### src/rtl/keypad_scanner.sv
// Purpose: scans a 4x3 active-low keypad, debounces full-scan snapshots and drives
//          one-hot digit / start / clear levels (or single-cycle pulses).
// Latency: one scan period is 3*SCAN_DIV cycles; a stable press or release commits
//          DEBOUNCE_SCANS identical scans later, plus two cycles for evaluation and commit.
// Backpressure: none. The keypad is sampled continuously and the outputs are plain levels.
//
// Ports:
//   clock   - system clock, rising edge
//   resetn  - asynchronous active-low reset
//   rows    - keypad row sense lines, active-low, asynchronous to clock
//   cols    - keypad column drives, active-low, exactly one low at a time
//   keypad  - one-hot committed digit (bit d = digit d)
//   startn  - low while '#' is committed
//   clearn  - low while '*' is committed
//
// Build option: define KEYPAD_PULSE_EN to turn each new non-NONE commit into a
// single-cycle output pulse instead of a held level.

module keypad_scanner #(
  parameter int SCAN_DIV       = 4,
  parameter int DEBOUNCE_SCANS = 3
) (
  input  logic       clock,
  input  logic       resetn,
  input  logic [3:0] rows,
  output logic [2:0] cols,
  output logic [9:0] keypad,
  output logic       startn,
  output logic       clearn
);

  localparam int SW = (SCAN_DIV > 1) ? $clog2(SCAN_DIV) : 1;
  localparam int MW = $clog2(DEBOUNCE_SCANS + 1);

  localparam logic [SW-1:0] SLOT_LAST = SW'(SCAN_DIV - 1);
  localparam logic [MW-1:0] MATCH_MAX = MW'(DEBOUNCE_SCANS);

  // Key codes: 0..9 digits, 10 '*', 11 '#', 15 no key.
  localparam logic [3:0] CODE_STAR = 4'd10;
  localparam logic [3:0] CODE_HASH = 4'd11;
  localparam logic [3:0] CODE_NONE = 4'd15;

  // Snapshot bit index is {col, row}; map it to the printed key.
  function automatic logic [3:0] key_at(input logic [3:0] idx);
    logic [1:0] r;
    logic [1:0] c;
    r = idx[1:0];
    c = idx[3:2];
    if (r != 2'd3) begin
      key_at = ({2'b00, r} * 4'd3) + {2'b00, c} + 4'd1;
    end else begin
      case (c)
        2'd0:    key_at = CODE_STAR;
        2'd1:    key_at = 4'd0;
        default: key_at = CODE_HASH;
      endcase
    end
  endfunction

  logic [3:0]    sync1_q,  sync2_q;
  logic [SW-1:0] slot_q,   slot_d;
  logic [1:0]    col_q,    col_d;
  logic [2:0]    cols_q,   cols_d;
  logic [11:0]   snap_q,   snap_d;
  logic          eval_q,   eval_d;
  logic          cmt_q;
  logic [3:0]    prev_q,   prev_d;
  logic [MW-1:0] match_q,  match_d;
  logic [3:0]    commit_q, commit_d;
  logic [9:0]    keypad_q, keypad_d;
  logic          startn_q, startn_d;
  logic          clearn_q, clearn_d;

  logic          last_slot;
  logic [3:0]    hit_cnt;
  logic [3:0]    hit_idx;
  logic [3:0]    snap_code;
  logic          commit_en;

  // Scan timing: each column is driven for SCAN_DIV cycles; the rows are sampled
  // on the last cycle so the synchronizer has settled after the column change.
  always_comb begin
    last_slot = (slot_q == SLOT_LAST);
    slot_d    = last_slot ? '0 : slot_q + 1'b1;
    col_d     = col_q;
    if (last_slot) begin
      col_d = (col_q == 2'd2) ? 2'd0 : col_q + 2'd1;
    end
    cols_d = ~(3'b001 << col_d);
    eval_d = last_slot && (col_q == 2'd2);

    snap_d = snap_q;
    if (last_slot) begin
      case (col_q)
        2'd0:    snap_d[3:0]  = ~sync2_q;
        2'd1:    snap_d[7:4]  = ~sync2_q;
        default: snap_d[11:8] = ~sync2_q;
      endcase
    end
  end

  // Classify a complete snapshot: exactly one pressed contact is a key,
  // anything else (nothing or a chord) is treated as no key.
  always_comb begin
    hit_cnt = '0;
    hit_idx = '0;
    for (int i = 0; i < 12; i++) begin
      if (snap_q[i]) begin
        hit_cnt = hit_cnt + 4'd1;
        hit_idx = 4'(i);
      end
    end
    snap_code = (hit_cnt == 4'd1) ? key_at(hit_idx) : CODE_NONE;
  end

  // Debounce: count consecutive identical snapshot codes, saturating.
  always_comb begin
    prev_d  = prev_q;
    match_d = match_q;
    if (eval_q) begin
      prev_d = snap_code;
      if (snap_code == prev_q) begin
        match_d = (match_q == MATCH_MAX) ? match_q : match_q + 1'b1;
      end else begin
        match_d = MW'(1);
      end
    end
  end

  // Commit happens the cycle after evaluation, using the freshly updated counter.
  always_comb begin
    commit_en = cmt_q && (match_q == MATCH_MAX) && (prev_q != commit_q);
    commit_d  = commit_en ? prev_q : commit_q;

`ifdef KEYPAD_PULSE_EN
    keypad_d = '0;
    startn_d = 1'b1;
    clearn_d = 1'b1;
`else
    keypad_d = keypad_q;
    startn_d = startn_q;
    clearn_d = clearn_q;
`endif
    if (commit_en) begin
      keypad_d = (prev_q < 4'd10) ? (10'd1 << prev_q) : '0;
      startn_d = (prev_q != CODE_HASH);
      clearn_d = (prev_q != CODE_STAR);
    end
  end

  always_ff @(posedge clock or negedge resetn) begin
    if (!resetn) begin
      sync1_q  <= 4'b1111;
      sync2_q  <= 4'b1111;
      slot_q   <= '0;
      col_q    <= 2'd0;
      cols_q   <= 3'b110;
      snap_q   <= '0;
      eval_q   <= 1'b0;
      cmt_q    <= 1'b0;
      prev_q   <= CODE_NONE;
      match_q  <= '0;
      commit_q <= CODE_NONE;
      keypad_q <= '0;
      startn_q <= 1'b1;
      clearn_q <= 1'b1;
    end else begin
      sync1_q  <= rows;
      sync2_q  <= sync1_q;
      slot_q   <= slot_d;
      col_q    <= col_d;
      cols_q   <= cols_d;
      snap_q   <= snap_d;
      eval_q   <= eval_d;
      cmt_q    <= eval_q;
      prev_q   <= prev_d;
      match_q  <= match_d;
      commit_q <= commit_d;
      keypad_q <= keypad_d;
      startn_q <= startn_d;
      clearn_q <= clearn_d;
    end
  end

  assign cols   = cols_q;
  assign keypad = keypad_q;
  assign startn = startn_q;
  assign clearn = clearn_q;

endmodule
### config.mk
export PLATFORM = asap7
export DESIGN_NAME = keypad_scanner
export DESIGN_NICKNAME = d
export VERILOG_FILES = /design/src/rtl/keypad_scanner.sv
export SDC_FILE = /design/constraint.sdc
export NUM_CORES = 1
export LEC_CHECK = 0
export BUFFER_PORTS_ARGS = -buffer_cell BUFx2_ASAP7_75t_R
export CAP_MARGIN = 25
export CORE_MARGIN = 1.5
export CORE_UTILIZATION = 45
export CORNER = TC
export DETAILED_ROUTE_END_ITERATION = 10
export PLACE_DENSITY = 0.68
export SKIP_LAST_GASP = 1
export SYNTH_ARGS = -nofsm -noshare
export SYNTH_HDL_FRONTEND = slang
export SYNTH_SLANG_ARGS = --single-unit
### constraint.sdc
# times in ps, capacitances in fF
create_clock -name clock -period 640 [get_ports clock]
set_input_delay 96 -clock clock [delete_from_list [all_inputs] [get_ports clock]]
set_output_delay 96 -clock clock [all_outputs]
set_load 0.5 [all_outputs]
==> impl_metrics.env, run 1 <==
export IMPL_status="complete, no violations"
export IMPL_hold_violations=0
export IMPL_vdd_drop_max_mv=1.12
export IMPL_drc=0
export IMPL_r2r_cells=11
export IMPL_critPathRequiredTime_ps=697
export IMPL_io_pins=21
export IMPL_synth_seq_area_share=0.476
export IMPL_route_detailed_wl_per_inst_um=1.58
export IMPL_reg2reg_slack_ps=138
export IMPL_clk_pin_slew_ps=46
export IMPL_dp_hpwl_um=494
export IMPL_areaGrowthSynthToFinish_pct=13.0
export IMPL_power_switching_uw=50.4
export IMPL_period_needed_ps=502
export IMPL_die_w_um=12.5
export IMPL_worst_slack_ps=138
export IMPL_grt_max_degree=29
export IMPL_startpoint="snap_q[6]$_DFFE_PN0P_"
export IMPL_p_int_uw=101
export IMPL_clockRootBuffer="BUFx2"
export IMPL_fp_row_count=34
export IMPL_synthesis_area_um2=40.6
export IMPL_timing_final_crit_share=0.785
export IMPL_power_frac_comb=0.196
export IMPL_setup_viol=0
export IMPL_dr_pass1_iters=3
export IMPL_rsz0062_at_grt="false"
export IMPL_grt_pass1_vias=2380
export IMPL_coreArea_um2=86.8
export IMPL_rr_endpoint="match_q[0]$_DFFE_PN0P_"
export IMPL_worst_ep_arrival_time_ps=559
export IMPL_timing_max_cap_violations=0
export IMPL_fin_nets=342
export IMPL_final_antenna_net_count=0
export IMPL_avgViaCountPerCell=6.16
export IMPL_finalPower_uw=151
export IMPL_clockPowerShare=0.302
export IMPL_clock_skew_ps=6.32
export IMPL_cts_tree="built"
export IMPL_clock_fmax_mhz=1990
export IMPL_leakagePower_uw=0.0325
export IMPL_htree_levels=2
export IMPL_synthArstFlopShare=1.00
export IMPL_wl_m4_um=34
export IMPL_cp_max_fo=7
export IMPL_dp_cells=396
export IMPL_slew_violations=0
export IMPL_globalplace_congestion=0.549
export IMPL_die_y_um=12.5
export IMPL_clock_latency_ps=58
export IMPL_cts_resized=0
export IMPL_initial_utilization=0.468
export IMPL_setup_tns_final_ps=0
export IMPL_critPathKind="reg -> reg"
export IMPL_fin_cells=404
export IMPL_ys_warn_count=1
export IMPL_worstHoldStart="rows[3]"
export IMPL_relSlewSlack=0.630
export IMPL_power_frac_seq=0.502
export IMPL_crit_path_end_kind="flop"
export IMPL_p_sw_frac=0.333
export IMPL_cts_path_max_buffers=2
export IMPL_ys_seq_elements=51
export IMPL_cts_hold_buf=0
export IMPL_dp_slack_ps=141
export IMPL_ys_flop_type="DFFASRHQNx1"
export IMPL_ys_types=36
export IMPL_drt_iter0_drc=48
export IMPL_grt_overflow=0
export IMPL_wl_m3_um=355
export IMPL_grt_pass1_wl_um=1060
export IMPL_numPortBuffers=20
export IMPL_fp_dieArea_um2=156
export IMPL_final_layout_size_suffix_gt1_frac=0.262
export IMPL_clock_sinks=51
export IMPL_min_path_type="in -> reg"
export IMPL_timing_rr_start="snap_q[6]$_DFFE_PN0P_"
export IMPL_tightestPinTransition_ps=118
export IMPL_avgSynthCellArea_um2=0.152
export IMPL_power_density_nw_per_um2=3290
export IMPL_synth_cells=268
export IMPL_min_path_cells=1
export IMPL_wl_m2_um=238
export IMPL_cts_setup_buffers=0
export IMPL_cts_made_buffers=5
export IMPL_vias=2488
export IMPL_grt_usage=0.0521
export IMPL_antenna_diode_count=0
export IMPL_final_util=0.529
export IMPL_wl_um=639
export IMPL_worstHoldEndpoint="sync1_q[3]$_DFF_PN1_"
export IMPL_cp_start_kind="flop"
==> synth_stat cells (6+ instances only) <==
| library cell | instances | share of area |
|---|---|---|
| AND2x2 | 9 | 0.019 |
| AND3x1 | 8 | 0.017 |
| AND5x1 | 9 | 0.026 |
| AO21x1 | 30 | 0.065 |
| BUFx2 | 6 | 0.011 |
| DFFASRHQNx1 | 51 | 0.48 |
| INVx1 | 42 | 0.045 |
| NAND2x1 | 17 | 0.037 |
| NOR2x1 | 10 | 0.022 |
| OA21x2 | 18 | 0.045 |
| XNOR2x2 | 10 | 0.039 |
==> worst max-delay path: stages, from the launching register on <==
cell and delay [ps]:
DFFASRHQNx1 92, XOR2x2 46, XNOR2x2 35, XNOR2x2 31, FAx1 52, XOR2x1 30
AND4x2 36, OA31x2 38, OA31x2 39, XNOR2x2 37, OR4x1 40, OA31x2 25
==> how the worst max path moves through the flow <==
stage,slack [ps],to
global route,126,match_q[0]$_DFFE_PN0P_
CTS,135,match_q[0]$_DFFE_PN0P_
floorplan,160,match_q[0]$_DFFE_PN0P_
finish,138,match_q[0]$_DFFE_PN0P_
global placement,148,match_q[0]$_DFFE_PN0P_
detailed placement,141,match_q[0]$_DFFE_PN0P_
==> power groups by stage <==
stage	registers [uW]	logic (uW)	clock network (uW)
after floorplan	77.6	27.2	0
after global placement	78.6	29.4	0
after detailed placement	78.6	29.6	0
after CTS	75.9	29.7	46.5
after global routing	76.2	31.3	49.4
final	75.9	29.6	45.6
==> registers in the layout, summed over array words and instances, names as in the netlist, 2 cells and up <==
register and count:
sync2_q 4, sync1_q 4, snap_q 12, commit_q 4
keypad 10, match_q 2, cols 3, prev_q 4
slot_q 2, col_q 2
==> cell families after synthesis <==
family	after synthesis	synth area share
simple gates	76	0.185
compound gates	67	0.183
flops	51	0.476
xor+xnor	18	0.0728
other cells	1	0.00108
buf+inv	53	0.0739
fa+ha+maj	2	0.00825
==> per-stage QoR <==
| stage | area, um2 | hold WS (ps) |
|---|---|---|
| 2_1_floorplan | 42.8 | 46.6 |
| 3_3_place_gp | 45.2 | 47.7 |
| 3_5_place_dp | 45.2 | 47.8 |
| 4_1_cts | 45.9 | 27.7 |
| 5_1_grt | 45.9 | 23.3 |
| 6_report | 45.9 | 29.2 |
==> layout make-up <==
class                           count  area (um2)
Fill cell                         454        40.9
Sequential cell                    51        19.3
Multi-Input combinational cell    163        18.3
Tie cell                           51        2.23
Tap cell                           68        1.98
Inverter                           42        1.84
Timing Repair Buffer               21        1.55
Clock buffer                        7       0.612
Clock inverter                      1       0.102
==> routing by layer <==
layer  vias to the layer above  GRT usage  part of all wire
M1                         975          -                 -
M2                        1408      0.107              0.37
M3                          86      0.117              0.56
M4                          19     0.0162             0.053
M5                           0     0.0110             0.014
M6                           0          0                 0
M7                           -          0                 0
==> cells in the final DEF (no fill, tap or decap), types with 2 or more instances in the layout <==
cell and instances:
OR3x1 4, AND4x1 2, NAND2x1 17, OA21x2 18
BUFx2 26, XNOR2x1 4, AO31x2 2, OR4x1 2
OR5x1 5, NAND3x1 2, AND4x2 4, DFFASRHQNx1 51
AO21x1 30, XOR2x2 3, TIEHIx1 51, AND3x1 8
OAI21x1 5, NOR2x1 10, AND2x2 9, OA31x2 5
AND5x1 9, OR2x2 2, XNOR2x2 10, OA211x2 3
AOI21x1 2, INVx1 42
Note: power is estimated with default switching activity, not from simulation.
==> run 2, diff against run 1 <==
clock period = 470 ps   (was 640 ps; I/O delays follow)
==> run 2 against run 1 <==
Clock power grew 38%; via count grew 3.5%; non-clock buffer count grew 17; largest power group unchanged; highest routed layer unchanged; the flow now finishes with violations (setup timing); clock-buffer cell count is the same; maximum frequency grew 6.8%; global-route usage grew 0.16 points.
==> impl_metrics.env, run 2 (same netlist as run 1, synthesis figures left out) <==
export IMPL_status="finished, violations left"
export IMPL_violations="setup timing"
export IMPL_fp_dieArea_um2=156
export IMPL_grt_overflow=0
export IMPL_clockRootBuffer="BUFx2"
export IMPL_drc=0
export IMPL_clock_sinks=51
export IMPL_timing_max_cap_violations=0
export IMPL_period_needed_ps=470
export IMPL_nFillCells=460
export IMPL_fin_nets=359
export IMPL_avgViaCountPerCell=6.12
export IMPL_globalplace_congestion=0.533
export IMPL_route_detailed_wl_per_inst_um=1.58
export IMPL_grt_usage=0.0537
export IMPL_holdWs_ps=19.9
export IMPL_p_sw_frac=0.333
export IMPL_r2r_cells=11
export IMPL_register_area_um2=19.3
export IMPL_areaGrowthSynthToFinish_pct=16.4
export IMPL_relSlewSlack=0.317
export IMPL_vdd_drop_max_mv=1.57
export IMPL_cp_start_kind="flop"
export IMPL_clock_fmax_mhz=2130
export IMPL_top_register="snap_q"
export IMPL_drt_iter0_drc=45
export IMPL_power_density_nw_per_um2=4430
export IMPL_reg2reg_slack_ps=-0.4
export IMPL_timing_final_crit_share=1.00
export IMPL_clock_skew_ps=6.27
export IMPL_mostFrequentLayoutCells="DFFASRHQNx1 (51), TIEHIx1 (51), INVx1 (42)"
export IMPL_leakagePower_uw=0.0344
export IMPL_critPathRequiredTime_ps=526
export IMPL_grt_pass1_vias=2415
export IMPL_setup_tns_final_ps=-0.400
export IMPL_fin_area_um2=47.3
export IMPL_fp_row_count=34
export IMPL_dr_pass1_iters=2
export IMPL_wl_um=667
export IMPL_power_frac_comb=0.215
export IMPL_dp_hpwl_um=510
export IMPL_min_path_type="in -> reg"
export IMPL_placed_area_um2=46.0
export IMPL_p_int_uw=140
export IMPL_io_pins=21
export IMPL_clk_pin_slew_ps=47
export IMPL_critPathCapture="match_q[0]$_DFFE_PN0P_"
export IMPL_antenna_diode_count=0
export IMPL_power_frac_seq=0.486
export IMPL_cp_max_fo=5
export IMPL_coreArea_um2=86.8
export IMPL_multi_input_area_um2=18.2
export IMPL_timing_rr_start="snap_q[3]$_DFFE_PN0P_"
export IMPL_setup_viol=1
export IMPL_finalPower_uw=210
export IMPL_grt_pass1_wl_um=1100
export IMPL_die_y_um=12.5
export IMPL_rsz0062_at_grt="true"
export IMPL_grt_max_degree=43
export IMPL_final_layout_size_suffix_gt1_frac=0.300
export IMPL_final_antenna_net_count=0
export IMPL_critPathKind="reg -> reg"
export IMPL_hold_violations=0
export IMPL_vias=2576
export IMPL_slew_violations=0
export IMPL_power_switching_uw=69.8
export IMPL_clock_latency_ps=58
export IMPL_worst_ep_arrival_time_ps=526
export IMPL_crit_path_end_kind="flop"
export IMPL_numPortBuffers=20
export IMPL_cts_tree="built"
export IMPL_initial_utilization=0.468
export IMPL_worst_slack_ps=-0.400
export IMPL_cts_resized=0
export IMPL_cts_made_buffers=5
export IMPL_rr_endpoint="match_q[0]$_DFFE_PN0P_"
export IMPL_clockPowerShare=0.299
export IMPL_cts_path_max_buffers=2
export IMPL_largest_reg_flops=12
export IMPL_die_w_um=12.5
export IMPL_startpoint="snap_q[3]$_DFFE_PN0P_"
export IMPL_htree_levels=2
export IMPL_tightestPinTransition_ps=219
## run 2: cell types whose count changed in the layout (fill, tap and decap cells not counted), sizes merged
cell | previous run | this run
BUF | 28 | 45
## run 2: final cells by class
| cell class | instances | share of cell area |
|---|---|---|
| tap | 68 | 0.0419 |
| tie | 51 | 0.0471 |
| sequential | 51 | 0.409 |
| inverter | 42 | 0.0388 |
| timing repair buffer | 38 | 0.0629 |
| multi-input combinational | 163 | 0.386 |
| clock buffer | 7 | 0.0129 |
| clock inverter | 1 | 0.00216 |
## run 2: worst min-delay path by stage
stage	start	endpoint	cells past startpoint
after CTS	rows[0]	sync1_q[0]$_DFF_PN1_	1
after detailed placement	sync1_q[2]$_DFF_PN1_	sync2_q[2]$_DFF_PN1_	1
after global placement	sync1_q[2]$_DFF_PN1_	sync2_q[2]$_DFF_PN1_	1
final	rows[0]	sync1_q[0]$_DFF_PN1_	2
after floorplan	resetn	clearn$_DFFE_PN1P_	0
after global routing	rows[2]	sync1_q[2]$_DFF_PN1_	2
## run 2: timing repair
action | in CTS | in global routing
endpoints found under the hold margin | 0 | 4
endpoints found under the setup margin | 1 | 2
setup buffers | 2 | 1
pin swaps | 1 | 3
hold buffers | 0 | 4
## run 2: power groups by stage
stage | combinational, uW | clock, uW | sequential (uW)
after floorplan | 37.3 | 0 | 106
after global placement | 43.9 | 0 | 105
after detailed placement | 44.2 | 0 | 106
after CTS | 44.5 | 63.0 | 102
after global routing | 47.5 | 66.8 | 102
final | 45.0 | 62.8 | 102
## run 2: through the flow
| step | utilization | instances | setup WS [ps] |
|---|---|---|---|
| floorplan | - | 318 | -8.69 |
| global placement | 0.531 | 406 | 11.1 |
| detailed placement | 0.531 | 406 | 2.46 |
| CTS | 0.541 | 416 | 1.17 |
| global route | 0.545 | 421 | -10.2 |
| finish | 0.545 | 421 | -0.400 |
## run 2: per-layer routing
layer / global-route usage / up-vias / routed length [um]
M1: - / 1011 / -
M2: 0.107 / 1464 / 235
M3: 0.126 / 87 / 381
M4: 0.0146 / 14 / 39
M5: 0.00992 / 0 / 11
M6: 0 / 0 / 0
M7: 0 / - / 0
## run 2: worst max-delay path, stage by stage, from the launching register on
cell and delay (ps):
DFFASRHQNx1 70, XNOR2x2 40, XNOR2x2 30, XNOR2x2 36, FAx1 46, XOR2x2 40, AND4x2 31, OA31x2 34
OA31x2 37, XNOR2x2 38, OR4x1 39, OA31x2 26
==> run 3, diff against run 2 <==
CORE_ASPECT_RATIO = 0.75   (was default)
CORE_UTILIZATION = 40   (was 45)
PLACE_DENSITY = 0.63   (was 0.68)
==> run 3 against run 2 <==
First-iteration DRC count grew to 2.7 times the previous value; critical path depth stayed put; utilization is 6.1 points lower; the flow now finishes without violations; hold slack worse by 13 ps; largest cell class unchanged; maximum frequency is 2.6% higher.
==> impl_metrics.env, run 3 (same netlist as run 1, synthesis figures left out) <==
export IMPL_mostFrequentLayoutCells="DFFASRHQNx1 (51), TIEHIx1 (51), INVx1 (42)"
export IMPL_clockRootBuffer="BUFx4"
export IMPL_cts_resized=0
export IMPL_route_detailed_wl_per_inst_um=1.66
export IMPL_critPathKind="reg -> reg"
export IMPL_critPathRequiredTime_ps=527
export IMPL_fp_dieArea_um2=172
export IMPL_fp_row_count=31
export IMPL_period_needed_ps=458
export IMPL_cts_hold_buf=0
export IMPL_antenna_diode_count=0
export IMPL_slowest_delay_ps=72
export IMPL_relSlewSlack=0.467
export IMPL_power_switching_uw=73.1
export IMPL_fin_nets=353
export IMPL_cp_top_family="XOR/XNOR gates"
export IMPL_slowest_stage="DFFASRHQNx1"
export IMPL_dp_hpwl_um=515
export IMPL_vdd_drop_max_mv=1.83
export IMPL_grt_overflow=0
export IMPL_areaGrowthSynthToFinish_pct=15.9
export IMPL_power_density_nw_per_um2=4730
export IMPL_die_w_um=14.6
export IMPL_die_y_um=11.7
export IMPL_clk_pin_slew_ps=31
export IMPL_dr_pass1_iters=2
export IMPL_timing_final_crit_share=0.975
export IMPL_clockPowerShare=0.342
export IMPL_grt_usage=0.0491
export IMPL_leakagePower_uw=0.0342
export IMPL_vias=2649
export IMPL_cp_start_kind="flop"
export IMPL_coreArea_um2=97.2
export IMPL_htree_levels=2
export IMPL_tightestPinTransition_ps=171
export IMPL_avgViaCountPerCell=6.48
export IMPL_cp_max_fo=3
export IMPL_crit_chain="XNOR2x1 > XNOR2x2 > XNOR2x2 > FAx1 > XOR2x2 > AND4x2 > OA31x2 > OA31x2 > XNOR2x2 > OR4x1 > OA31x2"
export IMPL_grt_pass1_vias=2272
export IMPL_numPortBuffers=20
export IMPL_grt_max_degree=52
export IMPL_setup_viol=0
export IMPL_finalPower_uw=223
export IMPL_top_register="snap_q"
export IMPL_drt_iter0_drc=120
export IMPL_p_sw_frac=0.328
export IMPL_clock_skew_ps=5.55
export IMPL_largest_reg_flops=12
export IMPL_fin_area_um2=47.1
export IMPL_clock_sinks=51
export IMPL_crit_path_end_kind="flop"
export IMPL_rsz0062_at_grt="true"
export IMPL_cp_num_buf_inv=0
export IMPL_drc=0
export IMPL_slew_violations=0
export IMPL_final_antenna_net_count=0
export IMPL_cts_made_buffers=5
export IMPL_cts_setup_buffers=0
export IMPL_io_pins=21
export IMPL_worst_ep_arrival_time_ps=515
export IMPL_holdWs_ps=6.58
export IMPL_min_path_type="in -> reg"
export IMPL_power_frac_seq=0.459
export IMPL_grt_pass1_wl_um=1110
export IMPL_p_int_uw=149
export IMPL_timing_max_cap_violations=0
export IMPL_final_layout_size_suffix_gt1_frac=0.288
export IMPL_initial_utilization=0.418
export IMPL_hold_violations=0
export IMPL_cts_path_max_buffers=2
export IMPL_wl_um=677
export IMPL_placed_area_um2=45.9
export IMPL_cts_tree="built"
export IMPL_clock_fmax_mhz=2180
export IMPL_clock_latency_ps=60
export IMPL_status="complete, no violations"
export IMPL_power_frac_comb=0.199
export IMPL_globalplace_congestion=0.547
==> run 3: worst paths after layout <==
kind / depth (start not counted) / slack (ps) / startpoint / endpoint
setup / recovery: 11 / 12 / snap_q[1]$_DFFE_PN0P_ / match_q[0]$_DFFE_PN0P_
hold / removal: 1 / 7 / rows[1] / sync1_q[1]$_DFF_PN1_
setup reg to reg: 11 / 12 / snap_q[1]$_DFFE_PN0P_ / match_q[0]$_DFFE_PN0P_
hold reg to reg: 1 / 45 / sync1_q[1]$_DFF_PN1_ / sync2_q[1]$_DFF_PN1_
max in group asynchronous: 2 / 338 / resetn / prev_q[2]$_DFFE_PN1P_
min in group asynchronous: 2 / 51 / resetn / col_q[0]$_DFF_PN0_
==> run 3: area by class of cell <==
cell class | count | area [um2]
Tap cell | 62 | 1.81
Sequential cell | 51 | 19.3
Inverter | 42 | 1.84
Clock inverter | 2 | 0.437
Fill cell | 499 | 50.1
Timing Repair Buffer | 32 | 2.51
Multi-Input combinational cell | 163 | 18.2
Clock buffer | 6 | 0.714
Tie cell | 51 | 2.23
==> run 3: layer usage <==
layer | wire length [um] | GRT usage
M2 | 304 | 0.127
M3 | 297 | 0.0874
M4 | 57 | 0.0123
M5 | 17 | 0.0138
M6 | 0 | 0
M7 | 0 | 0
==> run 3: power by group through the flow <==
stage,registers [uW],clock network [uW],logic (uW)
after floorplan,106,0,37.3
after global placement,105,0,44.2
after detailed placement,105,0,44.3
after CTS,102,77.4,44.5
after global routing,102,81.1,46.9
final,102,76.1,44.4
==> run 3: through the flow <==
step	util	std cells	TNS [ps]	setup WS, ps
3_5_place_dp	0.472	400	0	9.80
3_3_place_gp	0.472	400	0	13.4
4_1_cts	0.484	408	0	6.48
2_1_floorplan	-	318	-8.69	-8.69
5_1_grt	0.485	409	-0.416	-0.416
6_report	0.485	409	0	11.7
==> run 3: worst reg2reg max path, stage delays in order (launching register included) <==
cell,delay [ps]
DFFASRHQNx1,72
XNOR2x1,32
XNOR2x2,33
XNOR2x2,37
FAx1,43
XOR2x2,40
AND4x2,31
OA31x2,31
OA31x2,36
XNOR2x2,37
OR4x1,40
OA31x2,25
